--- src/rtl/viterbi_link_sequencer.sv ---
// Viterbi link sequencer: sends one LFSR payload frame plus zero tail bits to an
// external encoder, optionally injects channel bit errors, and compares the
// decoder output against a reference LFSR to count residual bit errors.
// Ports:
//   clk, rst           - clock, synchronous active-high reset
//   start_i            - frame request (honoured only in IDLE)
//   err_mode_i         - 00 none, 01 periodic, 10 random, 11 none (captured at start)
//   err_mask_i         - channel bits flipped on an injection (captured at start)
//   dec_bit_i          - decoder output bit
//   enc_bit_o          - encoder data bit
//   enc_enable_o       - encoder enable
//   err_inj_o          - XOR mask for the channel register
//   busy_o, done_o     - frame in progress / one-cycle end-of-frame pulse
//   inj_ct_o           - flipped channel bits in the last or current frame
//   bit_err_ct_o       - decoded-bit mismatches in the last or current frame
module viterbi_link_sequencer #(
  parameter int unsigned FRAME_LEN = 256,
  parameter int unsigned TAIL      = 8,
  parameter int unsigned N         = 3,
  parameter int unsigned DEC_LAT   = 32
) (
  input  logic        clk,
  input  logic        rst,
  input  logic        start_i,
  input  logic [1:0]  err_mode_i,
  input  logic [1:0]  err_mask_i,
  input  logic        dec_bit_i,
  output logic        enc_bit_o,
  output logic        enc_enable_o,
  output logic [1:0]  err_inj_o,
  output logic        busy_o,
  output logic        done_o,
  output logic [15:0] inj_ct_o,
  output logic [15:0] bit_err_ct_o
);

  localparam int unsigned VW        = DEC_LAT;
  localparam logic [15:0] DATA_SEED = 16'hACE1;
  localparam logic [15:0] ERR_SEED  = 16'h1D0F;

  typedef enum logic [2:0] {S_IDLE, S_SEND, S_TAIL, S_DRAIN, S_DONE} state_t;

  // x^16+x^14+x^13+x^11+1, right-shifting Fibonacci form, output on bit 0
  function automatic logic [15:0] lfsr_step(input logic [15:0] v);
    return {v[0] ^ v[2] ^ v[3] ^ v[5], v[15:1]};
  endfunction

  function automatic logic [15:0] sat_add(input logic [15:0] a, input logic [1:0] b);
    logic [16:0] s;
    s = {1'b0, a} + {15'd0, b};
    return s[16] ? 16'hFFFF : s[15:0];
  endfunction

  state_t        state, state_d;
  logic [31:0]   cnt, cnt_d;
  logic [15:0]   samp_ct, samp_d;
  logic [1:0]    mode, mode_d, mask, mask_d;
  logic [15:0]   data_lfsr, data_d, ref_lfsr, ref_d, err_lfsr, err_d;
  logic [VW-1:0] vld;
  logic          enc_bit_d, enable_d, busy_d, done_d, inj_hit;
  logic [1:0]    inj_d;
  logic [15:0]   inj_ct_d, err_ct_d;
  logic          sample_c, cmp_done_c;

  // a SEND cycle's decoded bit arrives exactly DEC_LAT cycles later
  assign sample_c   = vld[VW-1];
  assign cmp_done_c = (samp_ct == 16'(FRAME_LEN)) ||
                      (sample_c && (samp_ct == 16'(FRAME_LEN - 1)));

  // next-state, counters and next output values
  always_comb begin
    state_d  = state;
    cnt_d    = cnt;
    samp_d   = samp_ct;
    mode_d   = mode;
    mask_d   = mask;
    data_d   = data_lfsr;
    ref_d    = ref_lfsr;
    err_d    = err_lfsr;
    inj_ct_d = inj_ct_o;
    err_ct_d = bit_err_ct_o;
    inj_hit  = 1'b0;

    // compare runs independently of the state so samples on transitions are kept
    if (sample_c) begin
      ref_d  = lfsr_step(ref_lfsr);
      samp_d = samp_ct + 16'd1;
      if (dec_bit_i != ref_lfsr[0]) err_ct_d = sat_add(bit_err_ct_o, 2'd1);
    end
    inj_ct_d = sat_add(inj_ct_o, {1'b0, err_inj_o[0]} + {1'b0, err_inj_o[1]});

    unique case (state)
      S_IDLE: begin
        if (start_i) begin
          state_d  = S_SEND;
          cnt_d    = 32'd0;
          samp_d   = 16'd0;
          mode_d   = err_mode_i;
          mask_d   = err_mask_i;
          data_d   = DATA_SEED;
          ref_d    = DATA_SEED;
          err_d    = ERR_SEED;
          inj_ct_d = 16'd0;
          err_ct_d = 16'd0;
        end
      end
      S_SEND: begin
        data_d = lfsr_step(data_lfsr);
        err_d  = lfsr_step(err_lfsr);
        if (cnt == 32'(FRAME_LEN - 1)) begin
          state_d = S_TAIL;
          cnt_d   = 32'd0;
        end else begin
          cnt_d = cnt + 32'd1;
        end
      end
      S_TAIL: begin
        if (cnt == 32'(TAIL - 1)) state_d = cmp_done_c ? S_DONE : S_DRAIN;
        else                      cnt_d   = cnt + 32'd1;
      end
      S_DRAIN: if (cmp_done_c) state_d = S_DONE;
      S_DONE:  state_d = S_IDLE;
      default: state_d = S_IDLE;
    endcase

    // outputs are registered, so they are derived from the next state
    if (mode_d == 2'b01)      inj_hit = &cnt_d[N-1:0];
    else if (mode_d == 2'b10) inj_hit = (err_d[N-1:0] == '0);
    enable_d  = (state_d == S_SEND) || (state_d == S_TAIL);
    enc_bit_d = (state_d == S_SEND) && data_d[0];
    inj_d     = ((state_d == S_SEND) && inj_hit) ? mask_d : 2'b00;
    busy_d    = (state_d != S_IDLE);
    done_d    = (state_d == S_DONE);
  end

  // state, datapath and output registers
  always_ff @(posedge clk) begin
    if (rst) begin
      state        <= S_IDLE;
      cnt          <= 32'd0;
      samp_ct      <= 16'd0;
      mode         <= 2'b00;
      mask         <= 2'b00;
      data_lfsr    <= DATA_SEED;
      ref_lfsr     <= DATA_SEED;
      err_lfsr     <= ERR_SEED;
      vld          <= '0;
      enc_bit_o    <= 1'b0;
      enc_enable_o <= 1'b0;
      err_inj_o    <= 2'b00;
      busy_o       <= 1'b0;
      done_o       <= 1'b0;
      inj_ct_o     <= 16'd0;
      bit_err_ct_o <= 16'd0;
    end else begin
      state        <= state_d;
      cnt          <= cnt_d;
      samp_ct      <= samp_d;
      mode         <= mode_d;
      mask         <= mask_d;
      data_lfsr    <= data_d;
      ref_lfsr     <= ref_d;
      err_lfsr     <= err_d;
      vld          <= VW'({vld, state == S_SEND});
      enc_bit_o    <= enc_bit_d;
      enc_enable_o <= enable_d;
      err_inj_o    <= inj_d;
      busy_o       <= busy_d;
      done_o       <= done_d;
      inj_ct_o     <= inj_ct_d;
      bit_err_ct_o <= err_ct_d;
    end
  end

endmodule

--- config.mk ---
export PLATFORM = ihp-sg13g2
export DESIGN_NAME = viterbi_link_sequencer
export DESIGN_NICKNAME = d
export VERILOG_FILES = /design/src/rtl/viterbi_link_sequencer.sv
export SDC_FILE = /design/constraint.sdc
export NUM_CORES = 1
export LEC_CHECK = 0
export ABC_AREA = 1
export BUFFER_PORTS_ARGS = -buffer_cell sg13g2_buf_2
export CAP_MARGIN = 40
export CORE_ASPECT_RATIO = 0.8
export CORE_MARGIN = 20
export CORE_UTILIZATION = 35
export CTS_CLUSTER_SIZE = 8
export DETAILED_ROUTE_END_ITERATION = 6
export PLACE_DENSITY = 0.49
export SYNTH_ARGS = -nofsm -noshare
export SYNTH_HDL_FRONTEND = slang
export SYNTH_SLANG_ARGS = --single-unit
--- constraint.sdc ---
create_clock -name clk -period 2.6 [get_ports clk]
set_clock_uncertainty 0.05 [all_clocks]
set_input_delay 0 -clock clk [delete_from_list [all_inputs] [get_ports clk]]
set_output_delay 0 -clock clk [all_outputs]
set_load 0.02 [all_outputs]
==> impl_metrics.ini, run 1 <==
[pwr]
vdd_drop_max_mv = 6.553
p_int_uw = 5486
switching_share_pct = 15.77
power_density_nw_per_um2 = 367.9
switching_power_uw = 1027
combPwrFrac_pct = 3.0
leakage_uw = 1.491
p_seq_share_pct = 55.4
p_clk_share_pct = 41.7

[cts]
cts.path.max_buffers = 3
htreeDepth = 5
clk_pin_slew_ps = 30
holdBufCountCts = 6
post_cts_resized = 0
insertion_delay_ps = 370
numCtsBuffers = 49
cts.sinks = 172
cts_setup_buffers = 0
cts-root-buf = buf_8
cts_tree = done

[critical_path]
path_max_fanout = 8
crit_path_start_kind = flip-flop
crit_type = reg2reg
critPathRequiredTime_ps = 2790
arrival_ps = 2340
cp-end-kind = flip-flop
worstPathBufferInverterCount = 1
critPathMaxStageDelay_ps = 260
crit_path_frequent_cell = nor2_2
crit_family = simple AND/OR/NAND/NOR gates
slowest_stage = nand3_1
cp_cell_sequence = or2_1 -> a21oi_2 -> nor2b_2 -> nand2_2 -> nor2_2 -> nand2_1 -> nor2_2 -> nand2_1 -> nor2_2 -> nand2_2 -> nor2_2 -> nand4_1 -> nor2_2 -> nand3_1 -> buf_1 -> a21oi_1

[synth]
syn_area_um2 = 14400
yosys_warnings = 1
synth_comb_area_leader = simple AND/OR/NAND/NOR gates
synthMuxAreaShare_pct = 0.1260
synth.top_cell.area_share_pct = 58.53
yosysMostFrequentCell = dfrbpq_1
ys_top_cells_by_area = dfrbpq_1, a21oi_1, nand2_1
yosysTopAreaCell = dfrbpq_1
synthFlopType = dfrbpq_1
synth_xor_area_share_pct = 3.126
netlist_instances = 854
synth.distinct_cells = 37
ys_seq_elements = 172
synthSimpleGateAreaFrac_pct = 22.84
seq_area_frac_synth_pct = 58.53
synth_common_cells = dfrbpq_1, nand2_1, nor2_1, inv_1, a21oi_1
synth_compound_area_share_pct = 9.284
avgSynthCellArea_um2 = 16.86

[flow_run]
cap_violations = 0

[global_routing]
metal4_usage_pct = 0
antenna_found_initial = 0
grt.busiest_layer = Metal2
grt_util_metal2_pct = 11.19
use_metal3_pct = 9.758
grt_first_pass_wirelength_um = 36730
grt_max_degree = 17
grt_pass1_vias = 6206
track_usage_pct = 5.208
overflow = 0

[placement]
port_buffers = 45
dp_hpwl_um = 16490
place_congestion = 0.5206

[sta]
finalSetupTns_ps = 0
fmax_mhz = 465.8
rsz0062_at_grt = no
tightest_slew_ps = 276.6
final-max-slew-violation-count = 0
slew_headroom_pct = 88.97
fanout_violations = 1
fin_crit_sh_pct = 82.57
finalHoldViolCount = 0
setup_violations = 0
final.min_clock_period_ps = 2147

[floorplan]
pin_count = 46
row_count = 47
die_height_um = 221.4
start_util_pct = 35.77
dieArea_um2 = 59060
nWellTaps = 0
core_um2 = 40250
die_x_um = 266.8

[routing]
viasPerCell = 5.056
avgRoutedWirePerCell_um = 19.49
wirelength_um = 22420
drcViolationCount = 0
drt-initial-drc-count = 144
final_antenna_net_count = 0
vias = 5814
drt_pass1_iterations = 4

[finish]
finalNetCount = 1148
final_layout_size_suffix_gt1_share_pct = 12.00
syn_to_final_growth_pct = 22.97
utilization_pct = 43.99
num_antenna_cells = 0

[outcome]
outcome = finished with violations
violations = max-fanout violations

[worst_hold_path]
hp-class = in2reg
==> worst paths after layout <==
path                start          end  slack (ps)  cells past startpoint
max          err_inj_o[0]  inj_ct_o[0]         450                     16
max reg2reg  err_inj_o[0]  inj_ct_o[0]         450                     16
min               start_i     state[0]          20                      5
min reg2reg       vld[24]      vld[25]         200                      1
==> metal layers <==
layer,share of wire (%),wire length [um],vias to the layer above
Metal1,-,-,3334
Metal5,0.045,10,-
Metal4,0.19,42,2
Metal3,51,11520,18
Metal2,48,10850,2460
==> flip-flops by register name, indices dropped and copies added (netlist names), 2 cells and up <==
name and flops:
inj_ct_o 16, data_lfsr 16, err_inj_o 2, mask 2
err_lfsr 16, mode 2, ref_lfsr 16, samp_ct 16
vld 32, bit_err_ct_o 16, state 2, cnt 32
==> power by group through the flow <==
stage	Combinational (uW)	Sequential [uW]	Clock, uW
4_1_cts	195	3610	2770
2_1_floorplan	140	3630	0
6_report	194	3610	2710
3_3_place_gp	190	3640	0
5_1_grt	225	3610	2900
3_5_place_dp	189	3640	0
==> logic make-up (layout without fill, tap and decap cells) <==
logic type	after synthesis	count (layout)
mux	1	1
buf+inv	126	251
compound gates	141	141
other cells	1	172
flops	172	172
simple gates	382	382
xor+xnor	31	31
==> final cells by class <==
type / instances / area, um^2
flip-flops and latches: 172 / 8426
multi-input cells: 555 / 5093
fillers: 2452 / 22550
inverters: 92 / 520.7
tie cells: 172 / 1248
clock buffers: 49 / 1504
clock inverters: 12 / 65.32
repair buffers: 98 / 847.3
==> worst min-delay path: cells and delay by family <==
| kind | cells | cell delay, ps |
|---|---|---|
| buf+inv | 1 | 70 |
| compound gates | 2 | 150 |
| simple gates | 2 | 190 |
==> cell usage in the layout, fill, tap and decap left out <==
master | netlist | routed
dlygate4sd3_1 | 0 | 6
xnor2_1 | 24 | 24
inv_1 | 89 | 101
inv_4 | 1 | 1
nand3b_1 | 1 | 1
inv_8 | 1 | 1
a21oi_1 | 81 | 81
nand4_1 | 11 | 11
o21ai_1 | 36 | 36
and3_1 | 3 | 3
nand3_1 | 40 | 40
nor2b_2 | 5 | 5
a22oi_1 | 18 | 18
nor2_1 | 94 | 94
nor4_1 | 8 | 8
or2_1 | 4 | 4
and2_2 | 1 | 1
nor2_2 | 14 | 14
nand2b_2 | 1 | 1
xor2_1 | 7 | 7
nand2b_1 | 12 | 12
a21o_1 | 4 | 4
dfrbpq_1 | 172 | 172
buf_2 | 2 | 45
nor3_1 | 32 | 32
inv_2 | 1 | 1
nand2_2 | 11 | 11
and2_1 | 3 | 3
a21oi_2 | 2 | 2
buf_1 | 28 | 47
tiehi | 1 | 172
nand2_1 | 98 | 98
buf_16 | 2 | 16
nor3_2 | 7 | 7
nor2b_1 | 37 | 37
mux2_1 | 1 | 1
buf_8 | 1 | 33
==> metrics by stage <==
stage | power (uW) | cell area [um^2] | hold slack, ps | setup WS [ps] | instances
finish | 6514 | 17700 | 18.49 | 453.2 | 1150
detailed placement | 3825 | 16040 | 149.1 | 427.3 | 1083
global placement | 3826 | 16040 | 148.6 | 444.4 | 1083
global route | 6730 | 17700 | 23.78 | 185.6 | 1150
floorplan | 3774 | 15640 | 112.4 | 777.9 | 1025
CTS | 6569 | 17700 | 7.275 | 434.9 | 1150
No activity file was read; power rests on OpenSTA's default activity.
==> inputs of run 2 (changes only) <==
Settings changed: ABC_AREA 1 to 0, PLACE_DENSITY 0.49 to 0.51.
Clock period 2.6 ns to 1.95 ns, I/O delays scaled along.
==> impl_metrics.ini, run 2 <==
[outcome]
outcome = finished with violations
violations = max-fanout violations

[finish]
largestRegisters = cnt: 32 flops, vld: 32 flops
final_layout_size_suffix_gt1_share_pct = 9.875
final_cell_mix = dfrbpq_1, tiehi, a21oi_1, nand2_1, nor2_1
fin_area_um2 = 18030
nFillCells = 2459
finalNetCount = 1122
num_antenna_cells = 0
syn_to_final_growth_pct = 23.08

[synth]
netlist_instances = 824
synth_common_cells = dfrbpq_1, a21oi_1, nand2_1, nor2_1, o21ai_1
ys_top_cells_by_area = dfrbpq_1, a21oi_1, nand2_1
syn_area_um2 = 14650
synth.distinct_cells = 35
yosysMostFrequentCell = dfrbpq_1
yosysTopAreaCell = dfrbpq_1
ys_seq_elements = 172
seq_area_frac_synth_pct = 57.51
synth.top_cell.area_share_pct = 57.51
synthFlopType = dfrbpq_1
avgSynthCellArea_um2 = 17.78
yosys_warnings = 1

[pwr]
switching_share_pct = 15.46
vdd_drop_max_mv = 5.913
power_density_nw_per_um2 = 479.1
leakage_uw = 1.493
combPwrFrac_pct = 2.8
p_clk_share_pct = 41.7
total_power_uw = 8640
p_int_uw = 7303
p_seq_share_pct = 55.5
switching_power_uw = 1336

[placement]
place_area_um2 = 16280
port_buffers = 45
dpl_worst_slack_ps = 289.0
dp_hpwl_um = 16930
place_congestion = 0.4970

[routing]
metal4_length_um = 126
metal2Wirelength_um = 11710
final_antenna_net_count = 0
drt-initial-drc-count = 172
route.metal3.wl_um = 11540
avgRoutedWirePerCell_um = 20.80
vias = 6015
wirelength_um = 23380
viasPerCell = 5.351
drcViolationCount = 0
drt_pass1_iterations = 4

[critical_path]
cp-end-kind = flip-flop
path_max_fanout = 7
cp_cell_sequence = buf_1 -> nor4_2 -> nand2_1 -> dlygate4sd3_1 -> a21oi_1 -> dlygate4sd3_1
crit_family = buffers and inverters
worstPathBufferInverterCount = 3
critPathMaxStageDelay_ps = 390
crit_path_start_kind = flip-flop
arrival_ps = 1950
ff2ff_setup_slack_ps = 200
crit_path_frequent_cell = dlygate4sd3_1
slowest_stage = dlygate4sd3_1
crit_type = reg2reg
crit_start = done_o
critPathRequiredTime_ps = 2150
r2r_start = done_o

[floorplan]
row_count = 47
die_x_um = 268.8
dieArea_um2 = 59930
die_height_um = 223
pin_count = 46
nWellTaps = 0
start_util_pct = 36.09
core_um2 = 40590

[sta]
final-max-slew-violation-count = 0
finalSetupTns_ps = 0
fin_crit_sh_pct = 89.66
slew_headroom_pct = 86.83
timing.final.ws_setup_ps = 201.6
tightest_slew_ps = 330.2
final.min_clock_period_ps = 1748
holdWs_ps = 162.8
fanout_violations = 1
fmax_mhz = 572.0
rsz0062_at_grt = no
finalHoldViolCount = 0
setup_violations = 0

[global_routing]
overflow = 0
grt_first_pass_wirelength_um = 38380
grt_max_degree = 17
antenna_found_initial = 0
track_usage_pct = 5.356
grt_pass1_vias = 6375

[cts]
cts_setup_buffers = 0
cts-root-buf = buf_8
numCtsBuffers = 49
htreeDepth = 5
holdBufCountCts = 11
cts.path.max_buffers = 3
post_cts_resized = 0
cts_tree = done
clk_pin_slew_ps = 30
insertion_delay_ps = 370
cts.sinks = 172

[worst_hold_path]
hold_start = err_mask_i[0]
hp-class = in2reg

[flow_run]
cap_violations = 0
## run 2: changes by cell type after synthesis, sizes merged, moves of 13 or more
cell | before | now
xor2 | 7 | 20
and2 | 4 | 31
nor2 | 108 | 73
or3 | 0 | 15
inv | 92 | 37
nor3 | 39 | 21
nand2 | 109 | 73
## run 2: worst paths after layout
kind         endpoint  cells past startpoint
max           mode[0]                      6
min reg2reg   vld[26]                      1
max reg2reg   mode[0]                      6
min           mask[0]                      4
## run 2: cell families (layout without fill, tap and decap cells)
logic type | Yosys count | count (layout) | share of synthesized area (%)
simple gates | 374 | 374 | 23.48
flops | 172 | 172 | 57.51
compound gates | 145 | 145 | 9.383
buf+inv | 81 | 210 | 4.347
xor+xnor | 44 | 44 | 4.359
mux | 7 | 7 | 0.8669
other cells | 1 | 172 | 0.04954
## run 2: layer usage
layer / up-vias / global-route usage, % / part of all wire (%)
Metal3: 36 / 9.621 / 49
Metal4: 0 / 0 / 0.54
Metal2: 2602 / 12.06 / 50
Metal5: - / 0 / 0
Metal1: 3377 / - / -
## run 2: power groups by stage
stage               logic [uW]  clock network, uW  registers, uW
floorplan                  161                  0           4830
global placement           229                  0           4830
detailed placement         228                  0           4830
CTS                        243               3680           4790
global route               280               3850           4790
finish                     242               3610           4790
## run 2: final cells by class
class | count | area, um^2 | share of cell area, %
clock buffers | 49 | 1504 | 8.341
clock inverters | 12 | 65.32 | 0.3622
inverters | 37 | 201.4 | 1.117
multi-input cells | 570 | 5581 | 30.95
flip-flops and latches | 172 | 8426 | 46.73
tie cells | 172 | 1248 | 6.922
repair buffers | 112 | 1007 | 5.584
## run 2: stage by stage
| stage | utilization [%] | instances |
|---|---|---|
| after floorplan | - | 995 |
| after global placement | 40.12 | 1052 |
| after detailed placement | 40.12 | 1052 |
| after CTS | 44.43 | 1124 |
| after global routing | 44.43 | 1124 |
| final | 44.43 | 1124 |
## run 2: worst register-to-register path, delay by kind of cell, from the launching register on
family / cells / stage delay [ps]
buffers and inverters: 3 / 920
AOI/OAI and AO/OA: 1 / 70
and+or+nand+nor: 2 / 380
DFF: 1 / 200
==> inputs of run 3 (changes only) <==
==> constraint.sdc (replaced) <==
create_clock -name clk -period 1.95 [get_ports clk]
set_clock_uncertainty 0.05 [all_clocks]
set_input_delay 0.195 -clock clk [delete_from_list [all_inputs] [get_ports clk]]
set_output_delay 0.195 -clock clk [all_outputs]
set_load 0.02 [all_outputs]
==> impl_metrics.ini, run 3 (same netlist as run 2, synthesis figures left out) <==
[sta]
final.min_clock_period_ps = 1674
slew_headroom_pct = 87.29
finalSetupTns_ps = 0
fmax_mhz = 597.4
setup_violations = 0
final-max-slew-violation-count = 0
rsz0062_at_grt = no
fanout_violations = 1
tightest_slew_ps = 318.7
finalHoldViolCount = 0
fin_crit_sh_pct = 85.85

[cts]
cts_setup_buffers = 0
insertion_delay_ps = 370
cts.path.max_buffers = 3
holdBufCountCts = 4
cts-root-buf = buf_8
cts_tree = done
numCtsBuffers = 49
post_cts_resized = 0
cts.sinks = 172
clk_pin_slew_ps = 30
htreeDepth = 5

[global_routing]
track_usage_pct = 5.306
overflow = 0
grt_max_degree = 17
grt_pass1_vias = 6383
antenna_found_initial = 0
grt_first_pass_wirelength_um = 38270

[worst_hold_path]
holdPathStages = 3
hp-class = in2reg

[finish]
nFillCells = 2464
syn_to_final_growth_pct = 22.33
final_layout_size_suffix_gt1_share_pct = 10.12
final_cell_mix = dfrbpq_1, tiehi, a21oi_1, nand2_1, nor2_1
largestRegisters = cnt: 32 flops, vld: 32 flops
utilization_pct = 44.15
finalNetCount = 1115
num_antenna_cells = 0

[critical_path]
slowest_stage = nor4_1
cp_cell_sequence = nor4_1 -> and4_1 -> nand3_1 -> a21o_2 -> buf_1 -> a21o_1 -> a21oi_1
cp-end-kind = flip-flop
ff2ff_path_depth = 7
worstPathBufferInverterCount = 1
critPathMaxStageDelay_ps = 270
crit_type = reg2reg
path_max_fanout = 6
crit_path_start_kind = flip-flop
arrival_ps = 1870
crit_family = simple AND/OR/NAND/NOR gates
crit_cells = 7
critPathRequiredTime_ps = 2140

[outcome]
outcome = finished with violations
violations = max-fanout violations

[pwr]
power_density_nw_per_um2 = 481.8
leakage_uw = 1.497
vdd_drop_max_mv = 4.928

[routing]
avgRoutedWirePerCell_um = 20.83
wirelength_um = 23270
drcViolationCount = 0
drt_pass1_iterations = 4
drt-initial-drc-count = 147
vias = 5972
viasPerCell = 5.346
final_antenna_net_count = 0

[placement]
dp_hpwl_um = 16790
place_congestion = 0.4965
port_buffers = 45

[flow_run]
cap_violations = 0

[floorplan]
dieArea_um2 = 59930
die_height_um = 223
start_util_pct = 36.09
die_x_um = 268.8
nWellTaps = 0
row_count = 47
core_um2 = 40590
pin_count = 46
[run 3: changes by cell type in the layout (fill, tap and decap cells not counted)]
| cell | change |
|---|---|
| buf_1 | -2 |
| dlygate4sd3_1 | -7 |
| buf_2 | +2 |
[run 3: area by class of cell]
cell class | instances | area [um^2] | area share [%]
Multi-Input combinational cell | 570 | 5581 | 31.14
Clock inverter | 12 | 65.32 | 0.3644
Inverter | 37 | 201.4 | 1.124
Sequential cell | 172 | 8426 | 47.01
Clock buffer | 49 | 1504 | 8.392
Tie cell | 172 | 1248 | 6.965
Timing Repair Buffer | 105 | 896.3 | 5.001
[run 3: final timing paths]
check | from | endpoint | slack, ps
max | cnt[20] | cnt[18] | 280
min | rst | cnt[27] | 50
max reg2reg | cnt[20] | cnt[18] | 280
min reg2reg | vld[16] | vld[17] | 200
[run 3: metal layers]
metal	routed length, um	track usage [%]
Metal2	11640	11.79
Metal3	11500	9.649
Metal4	130	0
Metal5	0	0
[run 3: worst reg2reg max path: cells and delay by family (launching register included)]
kind | cells | stage delay (ps)
AOI/OAI and AO/OA | 3 | 430
and+or+nand+nor | 3 | 730
buffers and inverters | 1 | 140
DFF | 1 | 200
[run 3: power breakdown]
part | internal [uW] | switching [uW]
combinational | 69.2 | 162
clock | 2450 | 1160
sequential | 4770 | 16.9
total | 7290 | 1340
[run 3: metrics by stage]
| step | std cells | hold slack, ps | power (uW) | setup slack, ps | area, um^2 |
|---|---|---|---|---|---|
| final | 1117 | 51.77 | 8635 | 275.9 | 17920 |
| after global routing | 1117 | 22.81 | 8919 | 76.63 | 17920 |
| after CTS | 1117 | 26.23 | 8723 | 226.9 | 17920 |
| after detailed placement | 1052 | 197.8 | 5058 | 248.6 | 16290 |
| after floorplan | 995 | 196.4 | 4990 | 584.0 | 15890 |
| after global placement | 1052 | 197.5 | 5059 | 290.7 | 16290 |
